**config.mk**
```make
export PLATFORM = asap7
export DESIGN_NAME = delta_encoder_mc
export DESIGN_NICKNAME = d
export VERILOG_FILES = /design/src/rtl/delta_pkg.sv /design/src/rtl/delta_compare.sv /design/src/rtl/delta_encoder_mc.sv
export SDC_FILE = /design/constraint.sdc
export NUM_CORES = 1
export LEC_CHECK = 0
export BUFFER_PORTS_ARGS = -buffer_cell BUFx2_ASAP7_75t_R
export CORE_ASPECT_RATIO = 2
export CORE_UTILIZATION = 54
export CORNER = WC
export CTS_BUF_LIST = BUFx4_ASAP7_75t_R
export DETAILED_ROUTE_END_ITERATION = 12
export PLACE_DENSITY = 0.75
export SETUP_SLACK_MARGIN = 30.0
export SLEW_MARGIN = 40
export SYNTH_ARGS = -nofsm -noshare
export SYNTH_HDL_FRONTEND = slang
export SYNTH_SLANG_ARGS = --single-unit
```
**constraint.sdc**
```tcl
# times in ps, capacitances in fF
create_clock -name clk -period 1273 [get_ports clk]
set_input_delay 190.95 -clock clk [delete_from_list [all_inputs] [get_ports clk]]
set_output_delay 190.95 -clock clk [all_outputs]
set_load 1 [all_outputs]
```
**src/rtl/delta_pkg.sv**
```systemverilog
// Shared types and constants for the multi-channel delta-modulation spike encoder.
package delta_pkg;

    typedef enum logic [1:0] {
        IDLE = 2'd0,
        SCAN = 2'd1,
        EMIT = 2'd2
    } state_e;

    localparam logic [1:0] SPIKE_NONE = 2'b00;
    localparam logic [1:0] SPIKE_ON   = 2'b01;
    localparam logic [1:0] SPIKE_OFF  = 2'b10;

    // Channel index width; a single channel still needs one bit.
    function automatic int chan_width(input int channels);
        return (channels > 1) ? $clog2(channels) : 1;
    endfunction

endpackage

```
**src/rtl/delta_compare.sv**
```systemverilog
// Combinational delta comparator: decides the spike for one sample against its
// reference and computes the reference that follows.
module delta_compare
    import delta_pkg::*;
#(
    parameter int WIDTH    = 8,
    parameter int REF_MODE = 0
) (
    input  logic [WIDTH-1:0] sample_i,
    input  logic [WIDTH-1:0] ref_i,
    input  logic [WIDTH-1:0] threshold_i,
    input  logic             off_en_i,
    output logic [1:0]       spike_o,
    output logic             update_o,
    output logic [WIDTH-1:0] next_ref_o
);

    logic             rising;
    logic [WIDTH-1:0] diff;
    logic [WIDTH-1:0] stepped;

    always_comb begin
        rising   = sample_i > ref_i;
        diff     = rising ? (sample_i - ref_i) : (ref_i - sample_i);
        update_o = diff > threshold_i;
        // The step cannot wrap: it is only used when diff > threshold, so the
        // stepped value stays between ref and sample.
        stepped  = rising ? (ref_i + threshold_i + 1'b1) : (ref_i - threshold_i - 1'b1);

        spike_o = SPIKE_NONE;
        if (update_o) begin
            if (rising) begin
                spike_o = SPIKE_ON;
            end else if (off_en_i) begin
                spike_o = SPIKE_OFF;
            end
        end

        next_ref_o = (REF_MODE == 1) ? stepped : sample_i;
    end

endmodule

```
**src/rtl/delta_encoder_mc.sv**
```systemverilog
// Multi-channel delta-modulation spike encoder: accepts a frame, scans one
// channel per cycle against its stored reference and emits ON/OFF events.
module delta_encoder_mc
    import delta_pkg::*;
#(
    parameter int WIDTH    = 8,
    parameter int CHANNELS = 4,
    parameter int REF_MODE = 0,
    localparam int CW      = chan_width(CHANNELS)
) (
    input  logic                      clk,
    input  logic                      reset,
    input  logic                      in_valid,
    output logic                      in_ready,
    input  logic [CHANNELS*WIDTH-1:0] in_data,
    input  logic [WIDTH-1:0]          threshold,
    input  logic                      off_spike_en,
    output logic                      out_valid,
    input  logic                      out_ready,
    output logic [1:0]                out_spike,
    output logic [CW-1:0]             out_chan,
    output logic                      busy
);

    // Handshakes: a transfer happens on a rising edge where valid and ready are
    // both high; valid never drops and its payload never changes while waiting.
    state_e                    state_q;
    logic [CW-1:0]             ch_q;
    logic                      primed_q;
    logic [CHANNELS*WIDTH-1:0] data_q;
    logic [WIDTH-1:0]          thr_q;
    logic                      off_en_q;
    logic [WIDTH-1:0]          ref_q [CHANNELS];
    logic                      out_valid_q;
    logic [1:0]                out_spike_q;
    logic [CW-1:0]             out_chan_q;

    logic [WIDTH-1:0] sample_sel;
    logic [WIDTH-1:0] ref_sel;
    logic [1:0]       cmp_spike;
    logic             cmp_update;
    logic [WIDTH-1:0] cmp_next_ref;
    logic             last_ch;
    logic             advance;

    always_comb begin
        sample_sel = data_q[ch_q*WIDTH +: WIDTH];
        ref_sel    = ref_q[ch_q];
        last_ch    = (ch_q == CW'(CHANNELS - 1));
        advance    = ((state_q == SCAN) && (!primed_q || (cmp_spike == SPIKE_NONE)))
                   || ((state_q == EMIT) && out_ready);
    end

    delta_compare #(
        .WIDTH    (WIDTH),
        .REF_MODE (REF_MODE)
    ) u_compare (
        .sample_i    (sample_sel),
        .ref_i       (ref_sel),
        .threshold_i (thr_q),
        .off_en_i    (off_en_q),
        .spike_o     (cmp_spike),
        .update_o    (cmp_update),
        .next_ref_o  (cmp_next_ref)
    );

    always_ff @(posedge clk or posedge reset) begin
        if (reset) begin
            state_q     <= IDLE;
            ch_q        <= '0;
            primed_q    <= 1'b0;
            data_q      <= '0;
            thr_q       <= '0;
            off_en_q    <= 1'b0;
            out_valid_q <= 1'b0;
            out_spike_q <= SPIKE_NONE;
            out_chan_q  <= '0;
            for (int c = 0; c < CHANNELS; c++) begin
                ref_q[c] <= '0;
            end
        end else begin
            case (state_q)
                IDLE: begin
                    if (in_valid) begin
                        data_q   <= in_data;
                        thr_q    <= threshold;
                        off_en_q <= off_spike_en;
                        ch_q     <= '0;
                        state_q  <= SCAN;
                    end
                end
                SCAN: begin
                    if (!primed_q) begin
                        ref_q[ch_q] <= sample_sel;
                    end else if (cmp_spike != SPIKE_NONE) begin
                        out_spike_q <= cmp_spike;
                        out_chan_q  <= ch_q;
                        out_valid_q <= 1'b1;
                        ref_q[ch_q] <= cmp_next_ref;
                        state_q     <= EMIT;
                    end else if (cmp_update) begin
                        // Suppressed OFF: the reference still follows the sample.
                        ref_q[ch_q] <= cmp_next_ref;
                    end
                end
                EMIT: begin
                    if (out_ready) begin
                        out_valid_q <= 1'b0;
                    end
                end
                default: state_q <= IDLE;
            endcase

            if (advance) begin
                if (last_ch) begin
                    primed_q <= 1'b1;
                    state_q  <= IDLE;
                end else begin
                    ch_q    <= ch_q + 1'b1;
                    state_q <= SCAN;
                end
            end
        end
    end

    assign in_ready  = (state_q == IDLE);
    assign busy      = (state_q != IDLE);
    assign out_valid = out_valid_q;
    assign out_spike = out_spike_q;
    assign out_chan  = out_chan_q;

endmodule

```
==> qor.log, run 1 <==
[setup_path] CP max FO 44
[global_route] M4 Resource Use GR 0.0209
[global_route] largest net degree at the start of global routing 52
[drt] antenna violation net count after detailed routing 0
[yosys] post-synthesis instance area 85.4 sq um
[timing] final worst-path cycle share 0.903
[drt] number of design-rule violations left by the first detailed-router iteration 156
[global_route] vias in the first global route 5,935
[clock_network] number of clock sinks 83
[yosys] syn_area_per_cell 0.143 sq um
[drt] wl on M2 526 um
[worst_hold_path] class of the most critical hold timing path reg2reg
[yosys] Syn. warnings 1
[clock_network] number of buffers inserted for hold repair after clock tree synthesis 0
[placement] number of port buffers 51
[die] total core area 155 sq um
[clock_network] clock latency of the later-clocked register in the worst-skew pair 96 ps
[die] standard-cell rows 65
[setup_path] worst-case register-to-register setup slack 124 ps
[drt] router iterations before antenna repair 4
[drt] total number of vias 6,125
[yosys] number of different library cells in the post-synthesis netlist 40
[drt] M3 wire len 1.12 mm
[setup_path] Critical path origin ch_q[1]$_DFF_PP0_
[finish] Filler Cells Inserted 823
[yosys] area share of the leading cell type in the synthesized netlist 0.369
[die] die outline width 10.9 um
[clock_network] # Post-CTS Setup Buffers 0
[global_route] total global routing overflow 0
[setup_path] Worst path most repeated cell AND5x1
[setup_path] max incr delay on CP 104 ps
[timing] Clock Skews 8.02 ps
[setup_path] data required time of the worst path 1340 ps
[die] starting density of the core 0.549
[worst_hold_path] start point of the worst hold path ref_q[27]$_DFFE_PP0P_
[timing] Hold Violations, Final 0
[setup_path] slowest stage cell, crit path DFFASRHQNx1
[setup_path] category of the worst setup path launch point register
[setup_path] CP endpoint kind register
[global_route] most utilized layer in the global route result M3
[finish] fin nets 766
[clock_network] TritonCTS clock tree built
[global_route] wire length of the first global-routing pass 2.90 mm
[timing] setup repair after global routing missed its margin no
[clock_network] register clock-pin slew on the reported worst setup and hold paths 38 ps
[timing] Tmin final 1149 ps
[outcome] status completed
[die] die height 19.8 um
[global_route] M3 Usage GRT 0.263
[yosys] most common flop cell mapped by yosys DFFASRHQNx1
[setup_path] start-to-end type of the worst setup path reg2reg
[clock_network] number of buffers created by CTS 9
[setup_path] startpoint of the lowest-slack register-to-register path ch_q[1]$_DFF_PP0_
[yosys] sequential element share of the synthesized area 0.369
[placement] HPWL reported at the end of detailed placement 1.46 mm
[finish] number of diodes 0
[placement] DP Cell Count 834
[yosys] largest cells by area after synthesis DFFASRHQNx1 (37%), OA211x2 (8.2%), AOI21x1 (6.1%)
[yosys] cell type with the highest aggregate area in the netlist DFFASRHQNx1
[drt] detailed-route wire length 1.87 mm
[timing] worst slew margin relative to its limit 0.452
[yosys] ys async rst share 1.00
[clock_network] count of H-tree levels built during CTS 3
[timing] FMAX 870 MHz
[yosys] number of synthesized register bits 83
[finish] Layout Cells excl Fill 853
[flow_run] number of max-cap violations 0
[global_route] overall global routing resource usage 0.107
[drt] count of unresolved DRC violations after routing 0
[die] area of the die 215 sq um
[timing] final total negative setup slack 0 ps
[timing] Final setup violation count 0
[die] I/O pin count 52
[drt] M4 WL post-DR 120 um
[clock_network] maximum root-to-sink buffer count 2
[finish] synth-to-layout area growth 13.5%
[clock_network] number of instances resized during post-cts repair 0
[finish] share of post-route cells with drive strength above 1 0.393
[drt] routed wirelength normalized by instance count 2.19 um
[timing] Worst Max-Slew Pin Slew 175 ps
[clock_network] cell at the root of the clock tree BUFx4
[placement] routability cong. 0.590
[yosys] number of cells produced by synthesis 596
[setup_path] ordered cell list for the critical path BUFx2, OA211x2, NOR2x1, INVx1, FAx1, AND3x1, OR4x1, AO22x2, AO22x1, XNOR2x2, AND5x1, AND5x1, AOI211x1, BUFx3, NAND3x1, AO21x1
[global_route] M2 track utilization from global routing 0.179
[drt] ratio of routed vias to standard cells 7.18
[timing] Final Slew Violations 0
[setup_path] Crit path arrival time 1216 ps
==> layout make-up <==
type                            instances  area (sq um)  area share
Inverter                               45          2.06      0.0212
Clock inverter                          4         0.335     0.00346
Tie cell                               83          3.63      0.0375
Clock buffer                           11          1.12      0.0116
Tap cell                              130          3.79      0.0391
Multi-Input combinational cell        430          48.6       0.501
Timing Repair Buffer                   67          5.92      0.0611
Sequential cell                        83          31.5       0.325
==> path summary, 6_finish.rpt <==
| kind | to | cells past startpoint |
|---|---|---|
| max | out_spike[1]$_DFFE_PP0P_ | 16 |
| min | ref_q[27]$_DFFE_PP0P_ | 1 |
| min reg2reg | ref_q[27]$_DFFE_PP0P_ | 1 |
| min in group asynchronous | data_q[21]$_DFFE_PP0P_ | 2 |
| max in group asynchronous | ref_q[10]$_DFFE_PP0P_ | 4 |
| max reg2reg | out_spike[1]$_DFFE_PP0P_ | 16 |
==> worst max-delay path: cells and delay by family (launching register included) <==
| kind | cells | cell delay (ps) |
|---|---|---|
| and+or+nand+nor | 6 | 383 |
| AOI/OAI and AO/OA | 5 | 306 |
| buffers and inverters | 3 | 209 |
| DFF | 1 | 104 |
| adders and majority gates | 1 | 69 |
| xor gates and xnor gates | 1 | 41 |
==> per-stage QoR <==
stage          hold slack (ps)  cell area, sq um   util  setup slack, ps
3_5_place_dp              83.3              94.7  0.609              143
6_report                  81.8              96.9  0.623              124
4_1_cts                   82.8              96.1  0.619              136
3_3_place_gp              82.3              94.0  0.605              163
2_1_floorplan             78.6              89.0      -              258
5_1_grt                   85.5              96.9  0.623             87.2
==> state kept, by name (all words and copies together) (netlist names) <==
| register | flops |
|---|---|
| state_q | 2 |
| primed_q | 1 |
| thr_q | 8 |
| ch_q | 2 |
| ref_q | 32 |
| out_chan | 2 |
| off_en_q | 1 |
| out_spike | 2 |
| out_valid | 1 |
| data_q | 32 |
==> cell usage in the layout, fill, tap and decap left out, types with 4 or more instances in the layout <==
cell         instances
AOI21x1             45
OAI21x1             12
DFFASRHQNx1         83
AOI211x1            10
TIEHIx1             83
MAJx2                7
AND3x1              15
AO21x1              15
INVx4                4
INVx1               42
AND2x2              36
NOR2x1              31
OA211x2             60
OR3x1               10
OA31x2               4
AND4x1              10
OR2x2               27
OA21x2              37
BUFx4               11
BUFx3                4
OR4x1               12
NAND2x1             54
AO211x2             22
BUFx2               58
==> cells in the mapped netlist, types with 22 or more instances <==
cell         instances
NOR2x1              31
AO211x2             22
OR2x2               27
OA21x2              37
AND2x2              36
INVx1               44
OA211x2             60
NAND2x1             54
BUFx2               23
DFFASRHQNx1         83
AOI21x1             45
==> cells by family after synthesis <==
family,after synthesis,synth area share
other,1,0.000512
xor gates and xnor gates,4,0.00769
and+or+nand+nor,201,0.214
AOI/OAI and AO/OA,216,0.332
adders and majority gates,9,0.0155
buffers and inverters,82,0.0618
DFF,83,0.369
==> layer usage <==
layer	share of wire	up-vias
M4	0.064	62
M3	0.60	320
M6	0.0011	0
M2	0.28	3459
M7	0	-
M5	0.052	3
M1	-	2281
Power of run 1 is not shown: default switching activity piles up to over one toggle a cycle in this logic, so the estimate is an artifact.
==> run 2, diff against run 1 <==
--- a/config.mk
+++ b/config.mk
@@ -6,12 +6,14 @@
 export NUM_CORES = 1
 export LEC_CHECK = 0
 export BUFFER_PORTS_ARGS = -buffer_cell BUFx2_ASAP7_75t_R
+export CELL_PAD_IN_SITES_DETAIL_PLACEMENT = 1
+export CELL_PAD_IN_SITES_GLOBAL_PLACEMENT = 1
 export CORE_ASPECT_RATIO = 2
-export CORE_UTILIZATION = 54
+export CORE_UTILIZATION = 51
 export CORNER = WC
 export CTS_BUF_LIST = BUFx4_ASAP7_75t_R
 export DETAILED_ROUTE_END_ITERATION = 12
-export PLACE_DENSITY = 0.75
+export PLACE_DENSITY_LB_ADDON = 0.1
 export SETUP_SLACK_MARGIN = 30.0
 export SLEW_MARGIN = 40
 export SYNTH_ARGS = -nofsm -noshare
==> run 2 against run 1 <==
  * Clock skew grew 0.51 ps
  * Die area is 5.0% higher
  * Final cell count rose by 0.94%
  * Via count rose by 0.98%
  * Worst setup slack worse by 12 ps
  * Routed wire length increased by 11%
  * Non-clock buffer count grew 3
  * Critical path depth up 1
  * Maximum frequency fell by 1.0%
  * Core utilization down 3.0 points
  * Register-to-register slack got worse by 12 ps
==> qor.log, run 2 (synthesis gave the netlist of run 1 again) <==
[die] starting density of the core 0.520
[drt] router iterations before antenna repair 4
[timing] Hold Violations, Final 0
[drt] total number of vias 6,185
[finish] number of diodes 0
[finish] leading cell types in the layout, fill and taps excluded DFFASRHQNx1 (83), TIEHIx1 (83), OA211x2 (60)
[placement] routability cong. 0.577
[setup_path] count of cells along the worst register-to-register path 17
[finish] share of post-route cells with drive strength above 1 0.395
[finish] largest registers in the final layout data_q: 32 flops, ref_q: 32 flops, thr_q: 8 flops
[global_route] overall global routing resource usage 0.112
[timing] Worst Max-Slew Pin Slew 170 ps
[setup_path] worst-case register-to-register setup slack 112 ps
[die] standard-cell rows 67
[global_route] total global routing overflow 0
[worst_hold_path] start point of the worst hold path ref_q[11]$_DFFE_PP0P_
[worst_hold_path] count of cells along the worst hold path 1
[clock_network] number of instances resized during post-cts repair 0
[setup_path] start-to-end type of the worst setup path reg2reg
[timing] worst slew margin relative to its limit 0.468
[die] area of the die 226 sq um
[timing] FMAX 862 MHz
[drt] routed wirelength normalized by instance count 2.39 um
[global_route] wire length of the first global-routing pass 3.13 mm
[global_route] vias in the first global route 5,991
[clock_network] register clock-pin slew on the reported worst setup and hold paths 39 ps
[timing] final worst-path cycle share 0.912
[clock_network] count of H-tree levels built during CTS 3
[clock_network] clock latency of the later-clocked register in the worst-skew pair 97 ps
[drt] number of design-rule violations left by the first detailed-router iteration 185
[timing] Final setup violation count 0
[setup_path] CP max FO 44
[flow_run] number of max-cap violations 0
[drt] ratio of routed vias to standard cells 7.18
[setup_path] CP endpoint kind register
[outcome] status completed
[die] die height 20.3 um
[finish] fin nets 769
[timing] Tmin final 1161 ps
[clock_network] cell at the root of the clock tree BUFx4
[setup_path] category of the worst setup path launch point register
[clock_network] maximum root-to-sink buffer count 2
[setup_path] startpoint of the lowest-slack register-to-register path ch_q[0]$_DFF_PP0_
[die] die outline width 11.1 um
[timing] Final Slew Violations 0
[drt] antenna violation net count after detailed routing 0
[clock_network] number of buffers inserted for hold repair after clock tree synthesis 0
[die] I/O pin count 52
[finish] Filler Cells Inserted 1,227
[clock_network] number of buffers created by CTS 9
[timing] Clock Skews 8.53 ps
[setup_path] Crit path arrival time 1226 ps
[drt] detailed-route wire length 2.06 mm
[timing] final total negative setup slack 0 ps
[worst_hold_path] class of the most critical hold timing path reg2reg
[placement] HPWL reported at the end of detailed placement 1.62 mm
[die] total core area 164 sq um
[setup_path] worst reg2reg path endpoint out_spike[1]$_DFFE_PP0P_
[clock_network] TritonCTS clock tree built
[finish] synth-to-layout area growth 14.0%
[clock_network] # Post-CTS Setup Buffers 0
[setup_path] data required time of the worst path 1339 ps
[drt] count of unresolved DRC violations after routing 0
[clock_network] number of clock sinks 83
[timing] setup repair after global routing missed its margin no
[placement] number of port buffers 51
[worst_hold_path] endpoint of the worst hold-timing path ref_q[11]$_DFFE_PP0P_
[global_route] largest net degree at the start of global routing 54
run 2: layout make-up:
class,count,area (sq um),share of cell area
multi-input cells,430,48.6,0.499
well taps,134,3.91,0.0401
flip-flops and latches,83,31.5,0.323
clock inverters,4,0.321,0.00329
clock buffers,12,1.22,0.0126
tie cells,83,3.63,0.0373
repair buffers,70,6.18,0.0635
inverters,45,2.04,0.0210
run 2: how the worst max path moves through the flow:
stage                      startpoint                  endpoint  slack (ps)
floorplan           ch_q[1]$_DFF_PP0_      ref_q[1]$_DFFE_PP0P_         258
global placement    ch_q[0]$_DFF_PP0_     ref_q[20]$_DFFE_PP0P_         127
detailed placement  ch_q[0]$_DFF_PP0_  out_spike[1]$_DFFE_PP0P_         123
CTS                 ch_q[0]$_DFF_PP0_  out_spike[1]$_DFFE_PP0P_         113
global route        ch_q[1]$_DFF_PP0_  out_spike[1]$_DFFE_PP0P_          73
finish              ch_q[0]$_DFF_PP0_  out_spike[1]$_DFFE_PP0P_         112
run 2: critical path, cell delays in order (launching register included):
cell and delay [ps]:
DFFASRHQNx1 111, BUFx2 90, NAND2x1 26, OA211x2 56
AO21x1 63, INVx1 39, FAx1 54, AND3x1 46
OR4x1 76, AO22x2 85, AO22x1 63, XNOR2x2 47
AND5x1 62, AND5x1 64, AOI211x1 21, BUFx3 79
NAND3x1 84, AO21x1 47
run 2: through the flow:
stage                     utilization  area [sq um]  worst slack (ps)  cells  hold slack, ps
after floorplan                     -          89.0               258    678            78.6
after detailed placement        0.579          95.0               123    841            83.0
after global routing            0.593          97.4              72.5    861            86.1
after CTS                       0.588          96.5               113    857            82.4
final                           0.593          97.4               112    861            81.8
after global placement          0.573          94.0               127    835            81.5
run 2: per-layer routing:
layer  track usage  wire length [um]  up-vias
M1               -                 -     2288
M2           0.195               618     3555
M3           0.277              1240      281
M4          0.0210               111       61
M5          0.0409                89        0
M6               0                 0        0
M7               0                 0        -
Power of run 2 is left out for the same reason.
==> run 3, diff against run 2 <==
--- a/config.mk
+++ b/config.mk
@@ -9,7 +9,7 @@
 export CELL_PAD_IN_SITES_DETAIL_PLACEMENT = 1
 export CELL_PAD_IN_SITES_GLOBAL_PLACEMENT = 1
 export CORE_ASPECT_RATIO = 2
-export CORE_UTILIZATION = 51
+export CORE_UTILIZATION = 45
 export CORNER = WC
 export CTS_BUF_LIST = BUFx4_ASAP7_75t_R
 export DETAILED_ROUTE_END_ITERATION = 12
==> constraint.sdc (replaced) <==
# times in ps, capacitances in fF
create_clock -name clk -period 1400 [get_ports clk]
set_input_delay 210 -clock clk [delete_from_list [all_inputs] [get_ports clk]]
set_output_delay 210 -clock clk [all_outputs]
set_load 1 [all_outputs]
==> run 3 against run 2 <==
  * Clock-buffer cell count down 3
  * Flip-flop and latch count did not move
  * First-iteration DRC count is 30% lower
  * Die area rose by 11%
  * Non-clock buffer count is 2 lower
==> qor.log, run 3 (synthesis gave the netlist of run 1 again) <==
[setup_path] data required time of the worst path 1465 ps
[drt] antenna violation net count after detailed routing 0
[global_route] total global routing overflow 0
[drt] M4 WL post-DR 83 um
[placement] routability cong. 0.583
[die] starting density of the core 0.461
[setup_path] CP endpoint kind register
[die] I/O pin count 52
[placement] DP Cell Count 847
[timing] Clock Skews 8.03 ps
[flow_run] number of max-cap violations 0
[drt] ratio of routed vias to standard cells 7.06
[finish] largest registers in the final layout data_q: 32 flops, ref_q: 32 flops, thr_q: 8 flops
[finish] leading cell types in the layout, fill and taps excluded DFFASRHQNx1 (83), TIEHIx1 (83), OA211x2 (60)
[clock_network] number of buffers created by CTS 9
[worst_hold_path] class of the most critical hold timing path reg2reg
[timing] Final Slew Violations 0
[drt] wl on M2 641 um
[timing] setup repair after global routing missed its margin no
[timing] Hold Violations, Final 0
[clock_network] cell at the root of the clock tree BUFx4
[clock_network] # Post-CTS Setup Buffers 0
[worst_hold_path] count of cells along the worst hold path 1
[finish] Filler Cells Inserted 1,298
[global_route] wire length of the first global-routing pass 3.18 mm
[drt] count of unresolved DRC violations after routing 0
[setup_path] Crit path arrival time 1279 ps
[setup_path] CP max FO 54
[global_route] largest net degree at the start of global routing 59
[timing] FMAX 824 MHz
[finish] share of post-route cells with drive strength above 1 0.394
[clock_network] number of buffers inserted for hold repair after clock tree synthesis 0
[clock_network] maximum root-to-sink buffer count 2
[global_route] vias in the first global route 6,078
[drt] number of design-rule violations left by the first detailed-router iteration 129
[drt] router iterations before antenna repair 4
[finish] number of diodes 0
[clock_network] count of H-tree levels built during CTS 3
[clock_network] number of clock sinks 83
[finish] fin nets 767
[global_route] overall global routing resource usage 0.102
[setup_path] count of cells along the worst register-to-register path 17
[finish] Layout Cells excl Fill 866
[outcome] status completed
[drt] total number of vias 6,117
[timing] final worst-path cycle share 0.867
[finish] synth-to-layout area growth 13.4%
[die] standard-cell rows 71
[placement] number of port buffers 51
[die] die height 21.5 um
[placement] HPWL reported at the end of detailed placement 1.64 mm
[clock_network] clock latency of the later-clocked register in the worst-skew pair 95 ps
[die] total core area 185 sq um
[drt] routed wirelength normalized by instance count 2.39 um
[die] die outline width 11.7 um
[timing] final total negative setup slack 0 ps
[timing] Worst Max-Slew Pin Slew 187 ps
[timing] worst slew margin relative to its limit 0.416
[setup_path] category of the worst setup path launch point register
[die] area of the die 252 sq um
[timing] Tmin final 1214 ps
[timing] Final setup violation count 0
[clock_network] TritonCTS clock tree built
[clock_network] number of instances resized during post-cts repair 0
[setup_path] start-to-end type of the worst setup path reg2reg
[drt] detailed-route wire length 2.07 mm
[drt] M3 wire len 1.24 mm
[clock_network] register clock-pin slew on the reported worst setup and hold paths 37 ps
-- run 3: routing by layer --
metal | part of all wire | track usage
M7 | 0 | 0
M6 | 0 | 0
M5 | 0.051 | 0.0431
M4 | 0.040 | 0.0156
M3 | 0.60 | 0.250
M2 | 0.31 | 0.180
-- run 3: critical path, cell delays in order (launching register included) --
cell,delay [ps]
DFFASRHQNx1,102
BUFx4,112
NAND2x1,25
OA211x2,62
NOR2x1,65
INVx1,43
FAx1,68
AND3x1,69
OR4x1,48
AO22x2,84
AO22x1,72
XNOR2x2,43
AND5x1,65
AND5x1,65
AOI211x1,21
BUFx3,76
NAND3x1,85
AO21x1,45
-- run 3: path summary, 6_finish.rpt --
kind,startpoint,end,slack [ps]
max,ch_q[0]$_DFF_PP0_,out_spike[1]$_DFFE_PP0P_,186
min,ref_q[11]$_DFFE_PP0P_,ref_q[11]$_DFFE_PP0P_,81
min in group asynchronous,reset,data_q[23]$_DFFE_PP0P_,147
min reg2reg,ref_q[11]$_DFFE_PP0P_,ref_q[11]$_DFFE_PP0P_,81
max reg2reg,ch_q[0]$_DFF_PP0_,out_spike[1]$_DFFE_PP0P_,186
max in group asynchronous,reset,ref_q[16]$_DFFE_PP0P_,1022
-- run 3: stage by stage --
stage                     hold slack [ps]  area [sq um]  utilization  setup WS, ps
after global routing                 85.7          96.8        0.522           151
after detailed placement             82.2          94.7        0.511           206
after floorplan                      78.6          89.0            -           385
after global placement               82.7          94.2        0.508           212
after CTS                            81.6          96.1        0.518           198
final                                80.8          96.8        0.522           186
-- run 3: layout make-up --
cell class,instances,area (sq um),area share
Multi-Input combinational cell,430,48.6,0.502
Clock buffer,9,0.919,0.00949
Sequential cell,83,31.5,0.325
Inverter,45,2.06,0.0212
Timing Repair Buffer,68,5.58,0.0577
Tap cell,142,4.14,0.0428
Tie cell,83,3.63,0.0375
Clock inverter,6,0.408,0.00422
Power of run 3 is left out for the same reason.
